`config.mk`:
```
export PLATFORM = asap7
export DESIGN_NAME = psum_accumulator
export DESIGN_NICKNAME = d
export VERILOG_FILES = /design/src/rtl/psum_accumulator.sv
export SDC_FILE = /design/constraint.sdc
export NUM_CORES = 1
export LEC_CHECK = 0
export BUFFER_PORTS_ARGS = -buffer_cell BUFx2_ASAP7_75t_R
export CAP_MARGIN = 20
export CORE_MARGIN = 1.2
export CORE_UTILIZATION = 60
export CORNER = BC
export DETAILED_ROUTE_END_ITERATION = 7
export PLACE_DENSITY = 0.82
export SLEW_MARGIN = 20
export SYNTH_ARGS = -nofsm -noshare
export SYNTH_HDL_FRONTEND = slang
export SYNTH_SLANG_ARGS = --single-unit
export TNS_END_PERCENT = 1
```
`constraint.sdc`:
```
# times in ps, capacitances in fF
create_clock -name clk -period 820 [get_ports clk]
set_input_delay 41 -clock clk [delete_from_list [all_inputs] [get_ports clk]]
set_output_delay 41 -clock clk [all_outputs]
set_load 0.5 [all_outputs]
```
`src/rtl/psum_accumulator.sv`:
```
// psum_accumulator: sums LEN consecutive {cout,sum} adder results into one
// saturated partial sum. A one-entry output register holds the finished sum
// with its overflow flag while the next group accumulates behind it.
module psum_accumulator #(
    parameter int DATA_W = 16,
    parameter int ACC_W  = 24,
    parameter int LEN    = 9
) (
    input  logic              clk,
    input  logic              rst_n,
    input  logic              clear,
    input  logic              in_valid,
    output logic              in_ready,
    input  logic [DATA_W-1:0] in_sum,
    input  logic              in_cout,
    output logic              out_valid,
    input  logic              out_ready,
    output logic [ACC_W-1:0]  out_data,
    output logic              out_ovf,
    output logic              busy
);

    // LEN is at most 255, so the term index always fits in 8 bits
    localparam int                CNT_W = 8;
    localparam logic [CNT_W-1:0]  LAST  = CNT_W'(LEN - 1);
    localparam logic [ACC_W-1:0]  SAT   = '1;

    logic [ACC_W-1:0] acc_q,    acc_d;
    logic [CNT_W-1:0] cnt_q,    cnt_d;
    logic             sticky_q, sticky_d;
    logic             ovalid_q, ovalid_d;
    logic [ACC_W-1:0] odata_q,  odata_d;
    logic             oovf_q,   oovf_d;

    logic [ACC_W:0]   x_ext;
    logic [ACC_W:0]   base_ext;
    logic [ACC_W:0]   sum_ext;
    logic             first;
    logic             is_last;
    logic             term_ovf;
    logic [ACC_W-1:0] term_res;
    logic             grp_ovf;
    logic             accept;

    // One saturating add per accepted term; the first term of a group starts
    // from zero so a stale accumulator never leaks into the next group.
    always_comb begin
        first    = (cnt_q == '0);
        is_last  = (cnt_q == LAST);
        x_ext    = {{(ACC_W - DATA_W){1'b0}}, in_cout, in_sum};
        base_ext = first ? '0 : {1'b0, acc_q};
        sum_ext  = base_ext + x_ext;
        term_ovf = sum_ext[ACC_W];
        term_res = term_ovf ? SAT : sum_ext[ACC_W-1:0];
        grp_ovf  = (!first & sticky_q) | term_ovf;
        // Only the final term needs the output slot, so earlier terms keep
        // flowing while a finished result is still waiting downstream.
        in_ready = !clear & !(is_last & ovalid_q & !out_ready);
        accept   = in_valid & in_ready;
    end

    // Next-state for the group accumulator and the output holding register
    always_comb begin
        acc_d    = acc_q;
        cnt_d    = cnt_q;
        sticky_d = sticky_q;
        ovalid_d = ovalid_q;
        odata_d  = odata_q;
        oovf_d   = oovf_q;

        if (ovalid_q && out_ready) begin
            ovalid_d = 1'b0;
        end

        if (clear) begin
            acc_d    = '0;
            cnt_d    = '0;
            sticky_d = 1'b0;
        end else if (accept) begin
            if (is_last) begin
                // A new final term wins over a same-cycle drain of the slot
                odata_d  = term_res;
                oovf_d   = grp_ovf;
                ovalid_d = 1'b1;
                acc_d    = '0;
                cnt_d    = '0;
                sticky_d = 1'b0;
            end else begin
                acc_d    = term_res;
                cnt_d    = cnt_q + 1'b1;
                sticky_d = grp_ovf;
            end
        end
    end

    // State registers; reset discards any partial group and pending output
    always_ff @(posedge clk or negedge rst_n) begin
        if (!rst_n) begin
            acc_q    <= '0;
            cnt_q    <= '0;
            sticky_q <= 1'b0;
            ovalid_q <= 1'b0;
            odata_q  <= '0;
            oovf_q   <= 1'b0;
        end else begin
            acc_q    <= acc_d;
            cnt_q    <= cnt_d;
            sticky_q <= sticky_d;
            ovalid_q <= ovalid_d;
            odata_q  <= odata_d;
            oovf_q   <= oovf_d;
        end
    end

    assign out_valid = ovalid_q;
    assign out_data  = odata_q;
    assign out_ovf   = oovf_q;
    assign busy      = (cnt_q != '0);

endmodule

```
==> qor.txt, run 1 <==
status - completed
CORE AREA - 102.5 um2
FF-to-FF path depth - 14
Avg Cell Area, Syn - 0.1339 um2
wire length on M4 - 144 um
DRC Markers - 0
Tot GR Track Use - 9.884%
Boundary Pins - 50
total power - 0.0002406 W
synth warn - 1
WP data required - 853 ps
HP Class - input port to flip-flop
final worst-path cycle share - 56.79%
Slew headroom - 38.29%
synthesized flop and latch total - 59
M3 wire length - 655 um
die width - 12.71 um
Detail Route Antenna Nets - 0
TritonCTS clock tree - done
commonest non-fill, non-tap cell in the layout - INVx1
critical path peak fanout - 21
Slew Limit Fails - 0
die height - 12.71 um
# hold bufs at CTS - 1
die area - 161.4 um2
area occupied by multi-input gates - 36.96 um2
Worst-path clk slew - 25 ps
hold path cells - 3
Worst Skew - 3.992 ps
fraction of layout cells with a size suffix above 1 - 31.73%
critical path class - flip-flop to flip-flop
DPL Wire Length - 997.7 um
Main synth FF type - DFFASRHQNx1
Pwr Density - 3327 nW/um2
Max Used Layer - M5
Clock Latency Late Sink - 46 ps
via count - 4,830
Syn Std Cell Area - 63.73 um2
Num CTS Buffers - 9
synthesis-to-layout area growth - 13.48%
DRT Pass-1 Iters - 4
Rows - 37
post-CTS setup buffers - 0
CP Data Arrival Time - 498 ps
Cells after Synth - 476
pin count of the biggest net entering global routing - 60
crit path time final - 465.7 ps
Routed WL per cell - 1.977 um
Via density - 7.352
Pleak - 43.48 nW
leading cell types in the layout, fill and taps excluded - INVx1 (61), BUFx2 (60), DFFASRHQNx1 (59), TIEHIx1 (59), AO21x1 (54)
crit-path max cell delay - 64 ps
number of global-route vias before repair - 4,430
worst-margin pin slew - 197.5 ps
Reg area - 22.37 um2
VDD IR max - 1.346 mV
Max Clk Rate - 2148 MHz
Async S/R FF share, synth - 100.0%
critical path launch point type - flip-flop
clock buffer depth - 2
initial DRC count - 142
first-pass GRT wire length - 2.123 mm
nets - 601
synth unique cells - 35
H-Tree Depth - 3
fillers - 560
crit-path cells - AND4x1 > AND2x2 > NOR2x1 > FAx1 > AO221x1 > OAI21x1 > AO32x1 > AOI211x1 > OR5x1 > AOI21x1 > OAI21x1 > BUFx12 > AND2x2 > AOI22x1
M2 wire length - 459 um
MaxCap Viol Count - 0
PortBufs - 49
initial core utilization - 62.18%
setup TNS - 0 ps
CP max stage cell - DFFASRHQNx1
# clock sinks - 59
gr ovfl total - 0
Routed WL - 1.299 mm
cell chosen for the clock root - BUFx2
post_cts resized - 0
antenna cell count - 0
Setup-failing EPs final - 0
GP Congestion - 0.5947
critical path capture point type - flip-flop
RSZ-0062 raised after global routing - no
Seq/Total Area, Yosys - 35.09%
hold violation count in the final report - 0
layout make-up:
type | instances | share of cell area (%)
tie | 59 | 3.569
inverter | 61 | 3.690
clock buffer | 11 | 1.331
sequential | 59 | 30.93
clock inverter | 5 | 0.5847
multi-input combinational | 335 | 51.11
tap | 74 | 2.984
timing repair buffer | 53 | 5.806
cell families after synthesis:
logic type | count (synthesis) | synth area share, %
AOI/OAI and AO/OA | 162 | 28.23
and+or+nand+nor | 123 | 17.41
buffers and inverters | 81 | 6.841
DFF | 59 | 35.09
xor gates and xnor gates | 42 | 10.59
adders and majority gates | 8 | 1.762
other | 1 | 0.06863
cells in the mapped netlist, drive strengths merged, types with 4 or more instances:
master	n	area (um2)
OR3	15	1.312
AOI211	5	0.8748
AND2	25	2.187
OA21	17	1.735
AND3	24	2.100
AO21	54	4.724
XNOR2	32	5.147
NAND2	15	1.312
AOI21	36	4.199
OR4	4	0.4082
NOR2	20	1.750
AND4	13	1.327
AO32	5	0.5832
DFFASRHQN	59	22.37
MAJ	7	0.9185
OAI21	11	1.283
BUF	20	1.691
XOR2	10	1.604
OR2	4	0.3499
AOI22	7	1.021
OA211	18	2.100
INV	61	2.668
worst max-delay path: cells and delay by family (launching register included):
family	cells	cell delay [ps]
flip-flops	1	64
AO/OA/AOI/OAI	7	129
adder cells (fa/ha/maj)	1	28
buffers and inverters	1	26
AND/OR/NAND/NOR	5	193
layer usage:
metal  vias up  global-route usage (%)
M1        1796                       -
M2        2634                   22.99
M3         357                   20.23
M4          43                   2.236
M5           0                   2.803
M6           0                       0
M7           -                       0
per-stage QoR:
stage / instances / setup slack (ps) / instance area (um2) / hold slack (ps) / util, %
after floorplan: 534 / 432.2 / 66.27 / 24.10 / -
after global placement: 638 / 297.3 / 70.39 / 38.42 / 68.68
after detailed placement: 638 / 287.4 / 70.39 / 38.77 / 68.68
after CTS: 655 / 283.4 / 71.85 / 10.55 / 70.10
after global routing: 657 / 342.0 / 72.32 / 8.274 / 70.55
final: 657 / 354.3 / 72.32 / 11.42 / 70.55
worst paths after layout:
| path | start | to | slack, ps |
|---|---|---|---|
| min in group asynchronous | rst_n | out_ovf$_DFFE_PN0P_ | 32 |
| hold reg to reg | out_data[23]$_DFFE_PN0P_ | out_data[23]$_DFFE_PN0P_ | 38 |
| setup / recovery | cnt_q[0]$_DFFE_PN0P_ | out_data[19]$_DFFE_PN0P_ | 354 |
| setup reg to reg | cnt_q[0]$_DFFE_PN0P_ | out_data[19]$_DFFE_PN0P_ | 354 |
| hold / removal | clear | cnt_q[3]$_DFFE_PN0P_ | 11 |
| max in group asynchronous | rst_n | acc_q[7]$_DFFE_PN0P_ | 749 |
registers in the layout (all words and copies together), names as in the netlist:
signal / count
out_ovf: 1
out_valid: 1
acc_q: 24
out_data: 24
sticky_q: 1
cnt_q: 8
power by group:
group / switching, W / internal (W) / total, W
clock: 0.0000441 / 0.0000282 / 0.0000722
combinational: 0.0000425 / 0.0000356 / 0.0000781
sequential: 0.00000583 / 0.0000844 / 0.0000903
total: 0.0000924 / 0.000148 / 0.000241
Power figures use the tool's default switching activity.
==> run 2, diff against run 1 <==
--- a/config.mk
+++ b/config.mk
@@ -8,10 +8,10 @@
 export BUFFER_PORTS_ARGS = -buffer_cell BUFx2_ASAP7_75t_R
 export CAP_MARGIN = 20
 export CORE_MARGIN = 1.2
-export CORE_UTILIZATION = 60
+export CORE_UTILIZATION = 54
 export CORNER = BC
 export DETAILED_ROUTE_END_ITERATION = 7
-export PLACE_DENSITY = 0.82
+export PLACE_DENSITY = 0.79
 export SLEW_MARGIN = 20
 export SYNTH_ARGS = -nofsm -noshare
 export SYNTH_HDL_FRONTEND = slang
==> constraint.sdc (replaced) <==
# times in ps, capacitances in fF
create_clock -name clk -period 394 [get_ports clk]
set_input_delay 19.7 -clock clk [delete_from_list [all_inputs] [get_ports clk]]
set_output_delay 19.7 -clock clk [all_outputs]
set_load 0.5 [all_outputs]
==> run 2 against run 1 <==
Non-clock buffer count up 18. Core utilization fell by 5.2 points. Highest routed layer unchanged. Sequential power rose by 110%. Critical path depth down 2. Maximum frequency is 22% higher. Clock power increased to 2.9 times the previous value. Die area rose by 9.0%. Via count rose by 1.7%.
==> qor.txt, run 2 (synthesis gave the netlist of run 1 again) <==
status - completed
clock buffer depth - 2
crit-path max cell delay - 49 ps
antenna cell count - 0
critical path capture point type - flip-flop
hold path cells - 4
via count - 4,910
TritonCTS clock tree - done
worst setup margin - 11.98 ps
crit path time final - 382.0 ps
critical path launch point type - flip-flop
WP data required - 425 ps
RSZ-0062 raised after global routing - no
FF-to-FF path depth - 12
DPL Wire Length - 1.028 mm
cell chosen for the clock root - BUFx4
Tot GR Track Use - 9.261%
MaxCap Viol Count - 0
Rows - 39
final worst-path cycle share - 96.96%
synthesis-to-layout area growth - 16.70%
DRC Markers - 0
Num CTS Buffers - 9
commonest non-fill, non-tap cell in the layout - INVx1
Routed WL per cell - 1.957 um
GP Congestion - 0.6035
PortBufs - 49
end-of-flow core utilization - 65.40%
Worst path most repeated cell - OA211x2
Worst Skew - 3.359 ps
nets - 619
HP Class - input port to flip-flop
pin count of the biggest net entering global routing - 60
Pwr Density - 7581 nW/um2
Routed WL - 1.327 mm
number of global-route vias before repair - 4,509
flop-to-flop setup slack - 12 ps
Setup-failing EPs final - 0
die height - 13.26 um
VDD IR max - 3.730 mV
# clock sinks - 59
first-pass GRT wire length - 2.162 mm
post_cts resized - 0
Detail Route Antenna Nets - 0
Boundary Pins - 50
fraction of layout cells with a size suffix above 1 - 33.67%
setup TNS - 0 ps
initial core utilization - 56.04%
DRT Pass-1 Iters - 4
critical path peak fanout - 15
die width - 13.26 um
Slew headroom - 35.30%
Pleak - 45.56 nW
H-Tree Depth - 3
Clock Latency Late Sink - 46 ps
CP max stage cell - DFFASRHQNx1
CP Data Arrival Time - 413 ps
total power - 0.0005638 W
hold violation count in the final report - 0
gr ovfl total - 0
Max Clk Rate - 2618 MHz
Via density - 7.242
fillers - 616
crit-path cells - AND4x1 > AND2x2 > BUFx3 > INVx1 > OA211x2 > OA33x2 > OA211x2 > OA211x2 > OA21x2 > XNOR2x1 > AO21x1 > OAI21x1
die area - 175.9 um2
Post-Place Worst Slack - 8.970 ps
Slew Limit Fails - 0
initial DRC count - 97
worst-margin pin slew - 207.0 ps
leading cell types in the layout, fill and taps excluded - INVx1 (61), DFFASRHQNx1 (59), TIEHIx1 (59)
CORE AREA - 113.7 um2
critical path class - flip-flop to flip-flop
Worst-path clk slew - 16 ps
-- run 2: cell count changes in the layout (fill, tap and decap cells not counted), sizes merged --
cell | previous run | this run
BUF | 64 | 84
INV | 66 | 63
-- run 2: stage by stage --
step,area (um2),cells,hold slack [ps]
after floorplan,66.27,534,2.797
after CTS,74.05,675,2.909
after global placement,71.79,656,29.90
final,74.37,678,4.642
after detailed placement,71.79,656,30.62
after global routing,74.37,678,2.612
-- run 2: worst max-delay path: cells and delay by family (launching register included) --
family | cells | cell delay (ps)
AOI/OAI and AO/OA | 7 | 177
buffers and inverters | 2 | 60
and+or+nand+nor | 2 | 58
DFF | 1 | 49
xor gates and xnor gates | 1 | 18
-- run 2: repair_timing --
| item | 4_1_cts | 5_1_grt |
|---|---|---|
| setup endpoints to repair | 0 | 34 |
| hold buffers | 4 | 0 |
| endpoints found under the hold margin | 3 | 0 |
| setup buffers | 0 | 3 |
-- run 2: path summary, 6_finish.rpt --
path,end,from
setup / recovery,acc_q[21]$_DFFE_PN0P_,cnt_q[4]$_DFFE_PN0P_
min in group asynchronous,cnt_q[2]$_DFFE_PN0P_,rst_n
hold / removal,cnt_q[3]$_DFFE_PN0P_,clear
hold reg to reg,out_data[19]$_DFFE_PN0P_,out_data[19]$_DFFE_PN0P_
setup reg to reg,acc_q[21]$_DFFE_PN0P_,cnt_q[4]$_DFFE_PN0P_
max in group asynchronous,out_data[5]$_DFFE_PN0P_,rst_n
-- run 2: area by class of cell --
| type | instances | area, um2 | share of cell area [%] |
|---|---|---|---|
| multi-input cells | 335 | 36.96 | 49.70 |
| clock inverters | 2 | 0.1750 | 0.2352 |
| repair buffers | 71 | 5.555 | 7.469 |
| flip-flops and latches | 59 | 22.37 | 30.07 |
| inverters | 61 | 2.668 | 3.588 |
| clock buffers | 13 | 1.793 | 2.411 |
| tie cells | 59 | 2.581 | 3.470 |
| well taps | 78 | 2.274 | 3.058 |
-- run 2: power breakdown --
| group | internal (W) | total, W | switching (W) |
|---|---|---|---|
| clock network | 0.000120 | 0.000206 | 0.0000861 |
| logic | 0.0000782 | 0.000170 | 0.0000919 |
| registers | 0.000177 | 0.000188 | 0.0000109 |
| total | 0.000375 | 0.000564 | 0.000189 |
-- run 2: metal layers --
layer | wire length [um] | track usage (%)
M2 | 489 | 21.85
M3 | 656 | 18.29
M4 | 141 | 2.430
M5 | 39 | 2.752
M6 | 0 | 0
M7 | 0 | 0
